===== src/rtl/ssd_digit_scanner.sv =====
// ssd_digit_scanner: time-multiplexed N-digit seven-segment scanner with
// frame-synchronous double-buffered value and per-slot anode blanking.
module ssd_digit_scanner #(
    parameter int N_DIGITS     = 4,
    parameter int REFRESH_DIV  = 100000,
    parameter int BLANK_CYCLES = 1000
) (
    input  logic                  clk,
    input  logic                  rst_n,
    input  logic [4*N_DIGITS-1:0] value_in,
    input  logic                  load,
    output logic                  pending,
    output logic [3:0]            digit_nibble,
    output logic [N_DIGITS-1:0]   digit_an_n,
    output logic                  frame_start
);
    localparam int CW = $clog2(REFRESH_DIV);
    localparam int IW = $clog2(N_DIGITS);
    logic [CW-1:0]           cnt_q, cnt_d;
    logic [IW-1:0]           idx_q, idx_d;
    logic [4*N_DIGITS-1:0]   disp_q, disp_d, shadow_q, shadow_d;
    logic                    pending_q, pending_d, frame_start_q, frame_start_d;
    logic [3:0]              digit_nibble_q, digit_nibble_d;
    logic [N_DIGITS-1:0]     digit_an_n_q, digit_an_n_d;
    logic                    wrap, boundary;
    always_comb begin
        wrap           = cnt_q == CW'(REFRESH_DIV - 1);
        boundary       = wrap && idx_q == IW'(N_DIGITS - 1);
        cnt_d          = wrap ? '0 : cnt_q + CW'(1);
        idx_d          = boundary ? '0 : wrap ? idx_q + IW'(1) : idx_q;
        shadow_d       = load ? value_in : shadow_q;
        pending_d      = boundary ? 1'b0 : (load | pending_q);
        // A load landing on the boundary edge bypasses the shadow straight to the display
        disp_d         = !boundary ? disp_q : load ? value_in : pending_q ? shadow_q : disp_q;
        frame_start_d  = boundary;
        digit_nibble_d = disp_d[{idx_d, 2'b00} +: 4];
        // Anodes are decoded from next-state so the registered output tracks cnt_q exactly
        digit_an_n_d   = (cnt_d < CW'(BLANK_CYCLES)) ? '1 : ~(N_DIGITS'(1) << idx_d);
    end
    always_ff @(posedge clk or negedge rst_n) begin
        if (!rst_n) begin
            cnt_q          <= '0;
            idx_q          <= '0;
            disp_q         <= '0;
            shadow_q       <= '0;
            pending_q      <= 1'b0;
            frame_start_q  <= 1'b0;
            digit_nibble_q <= '0;
            digit_an_n_q   <= '1;
        end else begin
            cnt_q          <= cnt_d;
            idx_q          <= idx_d;
            disp_q         <= disp_d;
            shadow_q       <= shadow_d;
            pending_q      <= pending_d;
            frame_start_q  <= frame_start_d;
            digit_nibble_q <= digit_nibble_d;
            digit_an_n_q   <= digit_an_n_d;
        end
    end
    assign pending      = pending_q;
    assign digit_nibble = digit_nibble_q;
    assign digit_an_n   = digit_an_n_q;
    assign frame_start  = frame_start_q;
endmodule

===== config.mk =====
export PLATFORM = ihp-sg13g2
export DESIGN_NAME = ssd_digit_scanner
export DESIGN_NICKNAME = d
export VERILOG_FILES = /design/src/rtl/ssd_digit_scanner.sv
export SDC_FILE = /design/constraint.sdc
export NUM_CORES = 1
export LEC_CHECK = 0
export ABC_CLOCK_PERIOD_IN_PS = 2900
export BUFFER_PORTS_ARGS = -buffer_cell sg13g2_buf_2
export CORE_ASPECT_RATIO = 2
export CORE_MARGIN = 25
export CORE_UTILIZATION = 56
export CTS_BUF_LIST = sg13g2_buf_4
export CTS_CLUSTER_SIZE = 5
export DETAILED_ROUTE_END_ITERATION = 7
export PLACE_DENSITY = 0.77
export SLEW_MARGIN = 20
export SYNTH_ARGS = -nofsm -noshare
export SYNTH_HDL_FRONTEND = slang
export SYNTH_SLANG_ARGS = --single-unit

===== constraint.sdc =====
create_clock -name clk -period 2.9 [get_ports clk]
set_input_delay 0.58 -clock clk [delete_from_list [all_inputs] [get_ports clk]]
set_output_delay 0.58 -clock clk [all_outputs]
set_load 0.1 [all_outputs]

===== ihp-sg13g2_excerpts/config.mk =====
# Excerpt of ihp-sg13g2/config.mk
# The design's config.mk overrides what is set with ?=.
export DONT_USE_CELLS += \
sg13g2_lgcp_1 \
sg13g2_sighold \
sg13g2_slgcp_1 \
sg13g2_dfrbp_2
export CORE_MARGIN ?= 17.5
export PLACE_DENSITY ?= 0.65
export MIN_ROUTING_LAYER    ?= Metal2
export MAX_ROUTING_LAYER    ?= Metal5

===== ihp-sg13g2_excerpts/tech.lef =====
# Excerpt of ihp-sg13g2/lef/sg13g2_tech.lef
LAYER Metal2
  TYPE ROUTING ;
  DIRECTION VERTICAL ;
  PITCH 0.48 ;
  WIDTH 0.20 ;
END Metal2
LAYER Metal3
  TYPE ROUTING ;
  DIRECTION HORIZONTAL ;
  PITCH 0.42 ;
  WIDTH 0.20 ;
END Metal3
LAYER Metal4
  TYPE ROUTING ;
  DIRECTION VERTICAL ;
  PITCH 0.48 ;
  WIDTH 0.20 ;
END Metal4
LAYER Metal5
  TYPE ROUTING ;
  DIRECTION HORIZONTAL ;
  PITCH 0.42 ;
  WIDTH 0.20 ;
END Metal5
# Excerpt of ihp-sg13g2/lef/sg13g2_stdcell.lef
SITE CoreSite
  CLASS CORE ;
  SIZE 0.48 BY 3.78 ;
END CoreSite

===== ihp-sg13g2_excerpts/setRC.tcl =====
# Excerpt of ihp-sg13g2/setRC.tcl
# kohm/um and pF/um, for estimates until the routed wires are extracted.
set_layer_rc -layer Metal2 -resistance 2.53519E-03 -capacitance 1.69121E-04
set_layer_rc -layer Metal3 -resistance 1.54329E-03 -capacitance 1.82832E-04
set_layer_rc -layer Metal4 -resistance 6.31424E-04 -capacitance 1.66454E-04
set_layer_rc -layer Metal5 -resistance 6.84051E-04 -capacitance 8.57431E-05
set_wire_rc -signal -resistance 2.07259E-03 -capacitance 1.73072E-04
set_wire_rc -clock -resistance 2.48603E-03 -capacitance 1.44812E-04

===== ihp-sg13g2_excerpts/cells.lib =====
/* An excerpt, not the whole library; the values are those that the flow read. It holds, for a
   selection of cell families, the type with the most instances after synthesis of run 1. It also
   covers part of the worst setup path after layout of run 1. Delay tables are given for some arcs
   of that path. Where several tables fit an arc's edges, the slowest sets its delay; tables that
   set no delay on this path are left out. The other tables are samples, cut to their first index
   points. Other cells, attributes and tables are omitted. */
/* ihp-sg13g2/lib/sg13g2_stdcell_typ_1p20V_25C.lib */
library (sg13g2_stdcell_typ_1p20V_25C) {
  delay_model : table_lookup;
  capacitive_load_unit (1,pf);
  leakage_power_unit : "1pW";
  time_unit : "1ns";
  voltage_unit : "1V";
  nom_temperature : 25;
  nom_voltage : 1.2;
  operating_conditions (sg13g2_stdcell_typ_1p20V_25C) {
    process : 1;
    temperature : 25;
    voltage : 1.2;
  }
  lu_table_template (TIMING_DELAY_7x7ds1) {
    variable_1 : input_net_transition;
    variable_2 : total_output_net_capacitance;
  }
  power_lut_template (passive_POWER_7x1ds1) {
    variable_1 : input_transition_time;
  }
  cell (sg13g2_a21oi_1) {
    area : 9.072;
    cell_leakage_power : 114.477;
    pin (Y) {
      direction : "output";
      function : "!((A1*A2)+B1)";
    }
    pin (A1) {
      direction : "input";
      capacitance : 0.00301392;
    }
    pin (A2) {
      direction : "input";
      capacitance : 0.00304949;
    }
    pin (B1) {
      direction : "input";
      capacitance : 0.00287829;
    }
  }
  cell (sg13g2_a221oi_1) {
    area : 14.5152;
    pin (Y) {
      direction : "output";
      function : "!((A1*A2)+(B1*B2)+C1)";
      timing () {
        related_pin : "A1";
        timing_sense : negative_unate;
        timing_type : combinational;
        when : "(A2 * B1 * !B2 * !C1)";
        cell_rise (TIMING_DELAY_7x7ds1) {
          index_1 ("0.0186, 0.0966, 0.174, 0.3294, 0.6408, 1.263, 2.5074");
          index_2 ("0.001, 0.0234, 0.039, 0.0648, 0.108, 0.18, 0.3");
          values ( \
            "0.10679, 0.30735, 0.444921, 0.671691, 1.05128, 1.68375, 2.7378", \
            "0.135137, 0.3378, 0.475713, 0.703604, 1.08316, 1.71695, 2.77014", \
            "0.154811, 0.360753, 0.498959, 0.72667, 1.1073, 1.73988, 2.79421", \
            "0.183059, 0.401952, 0.541986, 0.770378, 1.15091, 1.784, 2.83895", \
            "0.219355, 0.471195, 0.61993, 0.854234, 1.2376, 1.87153, 2.92674", \
            "0.256057, 0.574737, 0.74316, 0.998888, 1.39894, 2.04265, 3.09675", \
            "0.29415, 0.717137, 0.92849, 1.22462, 1.67253, 2.3567, 3.43885" \
          );
        }
      }
    }
    pin (A1) {
      direction : "input";
      capacitance : 0.00296655;
    }
    pin (A2) {
      direction : "input";
      capacitance : 0.00300247;
    }
    pin (B1) {
      direction : "input";
      capacitance : 0.00292453;
    }
    pin (B2) {
      direction : "input";
      capacitance : 0.00302059;
    }
    pin (C1) {
      direction : "input";
      capacitance : 0.0028559;
    }
  }
  cell (sg13g2_dfrbpq_1) {
    area : 48.9888;
    cell_leakage_power : 510.516;
    pin (Q) {
      direction : "output";
      function : "IQ";
    }
    pin (CLK) {
      direction : "input";
      capacitance : 0.00276968;
      internal_power () {
        rise_power (passive_POWER_7x1ds1) {
          index_1 ("0.0186, 0.0966, 0.174");
          values ( \
            "0.0110468, 0.0106605, 0.0106869" \
          );
        }
      }
    }
    pin (D) {
      direction : "input";
      capacitance : 0.00141962;
    }
    pin (RESET_B) {
      direction : "input";
      capacitance : 0.00508666;
    }
    ff (IQ,IQN) {
      clear : "RESET_B'";
      clocked_on : "CLK";
      next_state : "D";
    }
  }
  cell (sg13g2_mux2_1) {
    area : 18.144;
    cell_leakage_power : 246.339;
    pin (X) {
      direction : "output";
      function : "(!S*A0)+(S*A1)";
    }
    pin (A0) {
      direction : "input";
      capacitance : 0.00278055;
    }
    pin (A1) {
      direction : "input";
      capacitance : 0.00288461;
    }
    pin (S) {
      direction : "input";
      capacitance : 0.00505031;
    }
  }
  cell (sg13g2_nand2_1) {
    area : 7.2576;
    cell_leakage_power : 81.2456;
    pin (Y) {
      direction : "output";
      function : "!(A*B)";
    }
    pin (A) {
      direction : "input";
      capacitance : 0.00288593;
    }
    pin (B) {
      direction : "input";
      capacitance : 0.00297812;
    }
  }
  cell (sg13g2_nor2_1) {
    area : 7.2576;
    cell_leakage_power : 82.9235;
    pin (Y) {
      direction : "output";
      function : "!(A+B)";
    }
    pin (A) {
      direction : "input";
      capacitance : 0.00304068;
    }
    pin (B) {
      direction : "input";
      capacitance : 0.00291906;
    }
  }
  cell (sg13g2_nor4_2) {
    area : 21.7728;
    pin (Y) {
      direction : "output";
      function : "!(A+B+C+D)";
      timing () {
        related_pin : "A";
        timing_sense : negative_unate;
        timing_type : combinational;
        cell_rise (TIMING_DELAY_7x7ds1) {
          index_1 ("0.0186, 0.0966, 0.174, 0.3294, 0.6408, 1.263, 2.5074");
          index_2 ("0.001, 0.0468, 0.078, 0.1296, 0.216, 0.36, 0.6");
          values ( \
            "0.111204, 0.386114, 0.570494, 0.875226, 1.38517, 2.23498, 3.65122", \
            "0.13666, 0.41212, 0.597162, 0.9026, 1.41326, 2.26325, 3.67965", \
            "0.153314, 0.431654, 0.616906, 0.92241, 1.43355, 2.28362, 3.69974", \
            "0.175937, 0.465974, 0.651832, 0.95763, 1.47227, 2.31937, 3.73643", \
            "0.202236, 0.523651, 0.715443, 1.02435, 1.53574, 2.3867, 3.80406", \
            "0.226634, 0.61119, 0.819002, 1.14323, 1.66535, 2.51877, 3.93516", \
            "0.251214, 0.738489, 0.981652, 1.3404, 1.89618, 2.77534, 4.20275" \
          );
        }
      }
    }
    pin (A) {
      direction : "input";
      capacitance : 0.00575888;
    }
    pin (B) {
      direction : "input";
      capacitance : 0.00571716;
    }
    pin (C) {
      direction : "input";
      capacitance : 0.00567206;
    }
    pin (D) {
      direction : "input";
      capacitance : 0.00553397;
    }
  }
}

; After elaboration in Yosys (flattened, before gate mapping)
; Cells that the tools add are included.
[classes]
addsub = 2
magnitude_cmp = 1
n_eq_ne = 2
shifts = 2
mux = 8
bitwise_logic = 2
n_reduce_logical = 1
[ops]
columns = op, count
row1 = $mux 16, 3
row2 = $add 17x1->17 const B, 1
row3 = $eq 17x17->1 const B, 1
row4 = $lt 17x10->1 const B, 1
row5 = $mux 17, 1
row6 = $shiftx 16x5->4, 1
row7 = $mux 2, 2
row8 = $mux 4, 1
row9 = $not 4->4, 1
row10 = $shl 1x2->4 const A, 1
row11 = $add 2x1->2 const B, 1
row12 = $eq 2x2->1 const B, 1
row13 = $logic_and 1x1->1, 1
row14 = $mux 1, 1
row15 = $or 1x1->1, 1
[word_totals]
register_bits = 61
elab_cells = 26

; Longest topological paths before layout
; Gate-level depths: netlist of run 1.
[logic_depth]
depth_word = 6
ltp_mapped = 8
ltp_nobuf = 6

; Worst setup path after synthesis of run 1
; Ideal clock, no wire load.
[synth_timing]
path_kind = input -> register
start = input load
end = register digit_nibble_q[0], in the netlist digit_nibble[0]
t_arrival_ns = 1.573
required_ns = 2.763
path_slack_ns = 1.191
path_stages = 6
n_path_buf = 1
cell_sequence = buf_1 -> nor2_1 -> nor4_2 -> mux2_1 -> a221oi_1 -> a221oi_1
[synth_via]
elab_chain_len = 3
[synth_rtl]
columns = item, line_no
row1 = "start, declared", 11  ; input logic load,
row2 = $mux 16 (2 in series), 34  ; disp_d = !boundary ? disp_q : load ? value_in : pending_q ? shadow_q : disp_q;
row3 = net disp_d[8], 21  ; logic [4*N_DIGITS-1:0] disp_q, disp_d, shadow_q, shadow_d;
row4 = $shiftx 16x5->4, 36  ; digit_nibble_d = disp_d[{idx_d, 2'b00} +: 4];
row5 = net digit_nibble_d[0], 23  ; logic [3:0] digit_nibble_q, digit_nibble_d;
row6 = "end signal, assigned", 57  ; digit_nibble_q <= digit_nibble_d;
row7 = "end, declared", 23
; The timed path passes the listed nets, and every way through them passes these cells.
; A chain may end at the register's enable or synchronous reset.

; Worst setup path after layout of run 1
[layout_timing]
start = register cnt_q[1]
end = register digit_nibble_q[0], in the netlist digit_nibble[0]
[layout_via]
elab_chain_len = 4
[layout_rtl]
columns = item, line_no
row1 = "start, declared", 19  ; logic [CW-1:0] cnt_q, cnt_d;
row2 = "start signal, assigned", 51  ; cnt_q <= cnt_d;
row3 = $eq 17x17->1, 27  ; wrap = cnt_q == CW'(REFRESH_DIV - 1);
row4 = $logic_and 1x1->1, 28  ; boundary = wrap && idx_q == IW'(N_DIGITS - 1);
row5 = $mux 16, 34
row6 = net disp_d[8], 21
row7 = $shiftx 16x5->4, 36
row8 = net digit_nibble_d[0], 23
; The timed path passes the listed nets, and every way through them passes these cells.

; Cells and area after synthesis of run 1, for the excerpt's cell types
[synth_cell_usage]
columns = cell_type, count, total_area_um2
row1 = dfrbpq_1, 61, 2988.3
row2 = mux2_1, 42, 762.0
row3 = a21oi_1, 11, 99.8
row4 = nand2_1, 11, 79.8
row5 = nor2_1, 11, 79.8
row6 = a221oi_1, 4, 58.1
row7 = nor4_2, 2, 43.5
row8 = types not in the excerpt (17), 89, 908.9
row9 = total, 231, 5020.4

; Cell delays on the worst setup path of the routed design of run 1
; Extracted parasitics: loads include the wires, and delays are computed at the effective capacitance, not at the whole load.
[layout_path_start]
path_kind = register -> register
launch_clock_arrival_ns = 0.2723
[layout_arcs]
columns = cell_type, pins, edges, input_wire_delay_ns, in_slew_ns, fanout, load_pF, cell_delay_ns
row1 = dfrbpq_1, CLK to Q, rise to rise, 0.0000, 0.0378, 4, 0.0205, 0.2223
row2 = and4_1, D to X, rise to rise, 0.0003, 0.0905, 4, 0.0227, 0.2457
row3 = nand2_1, B to Y, rise to fall, 0.0004, 0.1137, 6, 0.0272, 0.1879
row4 = nor4_2, A to Y, fall to rise, 0.0003, 0.1679, 6, 0.0240, 0.2918
row5 = buf_1, A to X, rise to rise, 0.0000, 0.2580, 6, 0.0424, 0.2400
row6 = mux2_1, S to X, rise to fall, 0.0006, 0.1784, 2, 0.0066, 0.2105
row7 = a221oi_1, A1 to Y, fall to rise, 0.0000, 0.0444, 1, 0.0037, 0.1401
row8 = a221oi_1, B2 to Y, rise to fall, 0.0000, 0.1184, 1, 0.0019, 0.0901
[layout_capture]
t_arrival_ns = 1.9024
required_ns = 3.0386
path_slack_ns = 1.1362

==> flow_summary.toml, run 1 <==
[sta]
worst_slew_pin_slew_ns = 0.6237
final.setup_skew_ns = 0.003207
period_share = 0.6082
maxSlewViolCount = 0
clock.fmax_ghz = 0.5670
worst_slack_ns = 1.136
rsz0062_at_grt = "no"
fin_tns_setup_ns = 0
setup_violations = 0
hold_viol = 0
slew-limit-headroom = 0.7513
finalCriticalPeriod_ns = 1.764
fanout_violations = 1

[synthesis]
ys_ff_latch = 61
synth_area_leaders = "dfrbpq_1, mux2_1, xnor2_1"
synth_top_cell_area_share = 0.5952
syn_nets = 250
seq_area_frac_synth = 0.5952
synth_mux_area_frac = 0.1518
yosys_warnings = 1
synth_top_cell_by_area = "dfrbpq_1"
synth_compound_area_frac = 0.05528
synthXorXnorAreaFrac = 0.04915
synth-simple-area-share = 0.1229
synth_comb_area_leader = "multiplexers"
syn-cell-area_sq_um = 5020
syn_inst = 231
synthDistinctLibCells = 24
syn_area_per_cell_sq_um = 21.73

[drt]
vias = 1865
postRouteAntennaNets = 0
drt_wl_total_um = 7905
wl_per_cell_um = 27.54
vias_per_cell = 6.498
drtPass1Iterations = 4
drt_iter0_drc = 98
drc = 0

[clock_tree]
cts.reportedPaths.clkPinSlew_ns = 0.04
cts_buffers = 17
cts_sinks = 61
ctsRootBufferMaster = "buf_4"
cts_max_level = 4
cts_resized = 0
ctsHoldBuffers = 0
cts_buffer_depth = 2
cts_setup_buffers = 0
cts_tree = "done"
clk_latency_ns = 0.27

[floorplan]
core-area_sq_um = 8764
n_tap_cell = 0
start_util = 0.5729
die_w_um = 117.0
row_count = 35
num_io_pins = 29
dieArea_sq_um = 21510
die_h_um = 183.9

[critical_path]
cp_slowest_stage_delay_ns = 0.29
crit_buf_inv = 1
endpoint_kind = "register"
cp_top_family = "simple AND/OR/NAND/NOR gates"
critical_path_class = "reg2reg"
cpMaxStageDelayCell = "nor4_2"
startpoint_type = "register"
cp_max_fo = 6
path_common_cell = "a221oi_1"
crit_chain = "and4_1 -> nand2_1 -> nor4_2 -> buf_1 -> mux2_1 -> a221oi_1 -> a221oi_1"
worst-endpoint-required_ns = 3.04
arrival_ns = 1.90

[grt]
grt_remaining_overflow = 0
grt_usage = 0.05447
grt_pass1_vias = 1900
grt_pass1_wl_um = 12590
grt_max_degree = 17
antenna_found_initial = 0

[status]
violations = "fanout limit"
status = "complete, but fails checks"

[place]
gp_congestion = 0.4876
dp.final_hpwl_um = 6118
place_ws_ns = 1.147
numPortBuffers = 28

[final_layout]
final_nets = 305
layout_commonest_cell = "dfrbpq_1"
area_growth_pct = 11.42
multiInputGateArea_sq_um = 1903
num_antenna_cells = 0
fillers = 432
seq_area_sq_um = 2988
layout_common_cells = "dfrbpq_1, mux2_1, buf_2"
drive_gt1_frac = 0.1638

[power_and_ir_drop]
p_leak_nw = 227.5
p_per_area_nw_per_um2 = 292.6
max-vdd-ir-drop_mv = 1.258

[run]
maxCapViolations = 0

[hold_path]
worstHoldPathType = "reg2reg"
## per-layer routing
metal | global-route usage | wire [um] | up-vias
Metal2 | 0.1533 | 4722 | 852
Metal3 | 0.07466 | 3036 | 32
Metal4 | 0 | 141 | 2
Metal5 | 0 | 5 | -
Metal1 | - | - | 979
## synthesized netlist by cell type
master	n
buf_1	9
a21oi_1	11
buf_2	1
nand4_1	4
nand2_1	11
and2_1	2
or2_1	2
mux2_1	42
nor3_1	9
a21o_1	2
nor2b_1	8
a22oi_1	2
and3_1	3
and4_1	5
xor2_1	8
or4_1	1
xnor2_1	9
nand3_1	6
dfrbpq_1	61
nor2_1	11
o21ai_1	8
a221oi_1	4
nor4_2	2
inv_1	10
## final timing paths
kind | start | end | slack (ns) | cells after the start
min | cnt_q[3] | cnt_q[3] | 0.30 | 1
min reg2reg | cnt_q[3] | cnt_q[3] | 0.30 | 1
max | cnt_q[1] | digit_nibble[0] | 1.14 | 7
min in group asynchronous | rst_n | shadow_q[7] | 0.49 | 1
max reg2reg | cnt_q[1] | digit_nibble[0] | 1.14 | 7
max in group asynchronous | rst_n | digit_nibble[0] | 1.90 | 3
## kinds of logic after synthesis
kind of cell              Yosys count
xor gates and xnor gates           17
and+or+nand+nor                    64
buffers and inverters              20
AOI/OAI and AO/OA                  27
muxes                              42
DFF                                61
## layout make-up
class | count | share of cell area
sequential | 61 | 0.5342
inverter | 10 | 0.009731
clock inverter | 3 | 0.002919
clock buffer | 17 | 0.04411
multi-input combinational | 150 | 0.3403
timing repair buffer | 46 | 0.06876
## power by group
group	total, mW	switching (mW)	internal [mW]
Clock	0.401	0.185	0.215
Sequential	1.17	0.00780	1.16
Combinational	0.0685	0.0365	0.0320
## per-stage QoR
step	utilization	instance area (sq um)	total power, mW	hold WS, ns	instances
6_report	0.6383	5594	1.637	0.3012	287
5_1_grt	0.6383	5594	1.688	0.3215	287
4_1_cts	0.6383	5594	1.646	0.3039	287
3_5_place_dp	0.6083	5331	1.248	0.2898	267
3_3_place_gp	0.6083	5331	1.246	0.2781	267
2_1_floorplan	-	5020	1.216	0.2653	231
## sequential cells by signal, summed over array words and instances, names as in the netlist
signal and flops:
cnt_q 17, digit_an_n 4, disp_q 16, pending 1, idx_q 2, frame_start 1, digit_nibble 4, shadow_q 16
Note: power is estimated with default switching activity, not from simulation.
==> run 2, diff against run 1 <==
--- a/config.mk
+++ b/config.mk
@@ -5,15 +5,15 @@
 export SDC_FILE = /design/constraint.sdc
 export NUM_CORES = 1
 export LEC_CHECK = 0
-export ABC_CLOCK_PERIOD_IN_PS = 2900
+export ABC_CLOCK_PERIOD_IN_PS = 1450
 export BUFFER_PORTS_ARGS = -buffer_cell sg13g2_buf_2
 export CORE_ASPECT_RATIO = 2
 export CORE_MARGIN = 25
-export CORE_UTILIZATION = 56
+export CORE_UTILIZATION = 53
 export CTS_BUF_LIST = sg13g2_buf_4
 export CTS_CLUSTER_SIZE = 5
 export DETAILED_ROUTE_END_ITERATION = 7
-export PLACE_DENSITY = 0.77
+export PLACE_DENSITY = 0.76
 export SLEW_MARGIN = 20
 export SYNTH_ARGS = -nofsm -noshare
 export SYNTH_HDL_FRONTEND = slang
==> constraint.sdc (replaced) <==
create_clock -name clk -period 1.45 [get_ports clk]
set_input_delay 0.29 -clock clk [delete_from_list [all_inputs] [get_ports clk]]
set_output_delay 0.29 -clock clk [all_outputs]
set_load 0.1 [all_outputs]
==> run 2 against run 1 <==
Compared with the run above:
- sequential cell count did not move
- combinational power rose by 100%
- setup slack got worse by 1.1 ns
- routed wire length rose by 1.3%
- the run still ends with fanout limit unresolved
- global-route usage fell by 0.070 points
- via count rose by 4.9%
- non-clock buffer count rose by 25
- worst hold slack got worse by 0.086 ns
- die area rose by 3.7%
- largest power group unchanged
- register-to-register slack got worse by 1.1 ns
==> flow_summary.toml, run 2 (synthesized netlist as in run 1, its figures left out) <==
[clock_tree]
cts_buffers = 17
ctsRootBufferMaster = "buf_4"
ctsHoldBuffers = 0
cts_tree = "done"
clk_latency_ns = 0.28
cts_sinks = 61
cts.reportedPaths.clkPinSlew_ns = 0.04
cts_max_level = 4
cts_buffer_depth = 2

[final_layout]
largest_reg_flops = 17
fillers = 464
final_nets = 330
layout_common_cells = "dfrbpq_1, mux2_1, buf_2"
num_antenna_cells = 0
reg_top3 = "cnt_q: 17 flops, disp_q: 16 flops, shadow_q: 16 flops"
top_register = "cnt_q"
area_growth_pct = 17.49
layout_commonest_cell = "dfrbpq_1"
drive_gt1_frac = 0.2068
utilization = 0.6360

[critical_path]
endpoint_kind = "register"
cpMaxStageDelayCell = "dfrbpq_1"
r2r_slack_ns = 0.01
crit_chain = "and4_1 -> nand4_1 -> nor4_2 -> buf_2 -> mux2_1 -> a221oi_1 -> a221oi_1"
arrival_ns = 1.57
path_common_cell = "a221oi_1"
critical_path_class = "reg2reg"
worst-endpoint-required_ns = 1.58
worstReg2RegEnd = "digit_nibble[2]"
timing.rr.start = "cnt_q[10]"
r2r_cells = 7
cp_max_fo = 3
startpoint_type = "register"
cp_slowest_stage_delay_ns = 0.21

[hold_path]
worstHoldPathType = "in2reg"
worstHoldPathCells = 2
hp-start = "value_in[9]"
hold-path-endpoint = "shadow_q[9]"

[sta]
fanout_violations = 1
finalCriticalPeriod_ns = 1.438
setup_violations = 0
maxSlewViolCount = 0
final.setup_skew_ns = 0.006761
period_share = 0.9919
worst_slack_ns = 0.01177
rsz0062_at_grt = "yes"
fin_tns_setup_ns = 0
hold_viol = 0
worst_slew_pin_slew_ns = 0.2239
slew-limit-headroom = 0.9107
clock.fmax_ghz = 0.6953
hold_slack_ns = 0.2155

[drt]
vias = 1956
postRouteAntennaNets = 0
drtPass1Iterations = 4
vias_per_cell = 6.037
drt_iter0_drc = 105
wl_per_cell_um = 24.72
drc = 0
drt_wl_total_um = 8008

[run]
maxCapViolations = 0

[grt]
grt_remaining_overflow = 0
grt_pass1_vias = 1989
grt_max_degree = 17
grt.metal2_usage = 0.1491
grtUsagemetal3 = 0.07404
busiest_layer = "Metal2"
metal4_usage = 0
grt_pass1_wl_um = 12930
grt_usage = 0.05377
antenna_found_initial = 0

[floorplan]
die_w_um = 118.8
n_tap_cell = 0
die_h_um = 187.6
num_io_pins = 29
row_count = 36
dieArea_sq_um = 22300
core-area_sq_um = 9275
start_util = 0.5413

[place]
dp.final_hpwl_um = 6232
gp_congestion = 0.4913
place_ws_ns = -0.02981
numPortBuffers = 28

[power_and_ir_drop]
p_per_area_nw_per_um2 = 566.3
max-vdd-ir-drop_mv = 6.291
p_leak_nw = 242.1
power_mw = 3.340

[status]
status = "complete, but fails checks"
violations = "fanout limit"
## run 2: worst max path at each step
| stage | start | endpoint | slack [ns] | cells after the start |
|---|---|---|---|---|
| floorplan | cnt_q[11] | digit_nibble[0] | -0.01 | 6 |
| detailed placement | cnt_q[9] | disp_q[15] | -0.03 | 6 |
| global placement | cnt_q[1] | digit_nibble[3] | 0.04 | 7 |
| CTS | cnt_q[1] | digit_nibble[2] | 0.003 | 6 |
| finish | cnt_q[10] | digit_nibble[2] | 0.01 | 7 |
| global route | cnt_q[15] | digit_nibble[2] | -0.08 | 7 |
## run 2: what timing repair did
| action | 4_1_cts | 5_1_grt |
|---|---|---|
| setup buffers | 1 | 3 |
| endpoints found under the hold margin | 0 | 0 |
| setup endpoints to repair | 8 | 22 |
| resized for setup | 0 | 9 |
| pin swaps | 1 | 6 |
## run 2: final cells by class
cell class / instances / area, sq um / share of cell area
multi-input cells: 150 / 1918 / 0.3251
inverters: 10 / 54.43 / 0.009228
clock buffers: 17 / 246.8 / 0.04183
repair buffers: 71 / 602.4 / 0.1021
clock inverters: 15 / 81.65 / 0.01384
flip-flops and latches: 61 / 2996 / 0.5078
## run 2: report_power, final
part | internal [mW] | switching [mW]
logic | 0.0668 | 0.0727
clock network | 0.456 | 0.411
registers | 2.32 | 0.0148
## run 2: per-layer routing
layer / wire, um / share of wire
Metal2: 4721 / 0.59
Metal3: 2982 / 0.37
Metal5: 0 / 0
Metal4: 304 / 0.038
## run 2: per-stage QoR
stage,cell area [sq um],std cells
6_report,5899,324
2_1_floorplan,5030,231
4_1_cts,5853,321
5_1_grt,5899,324
3_3_place_gp,5516,288
3_5_place_dp,5516,288
## run 2: critical path, delay by kind of cell, from the launching register on
kind,cells,cell delay [ns]
AOI/OAI and AO/OA,2,0.27
buffers and inverters,1,0.14
and+or+nand+nor,3,0.50
muxes,1,0.17
DFF,1,0.21
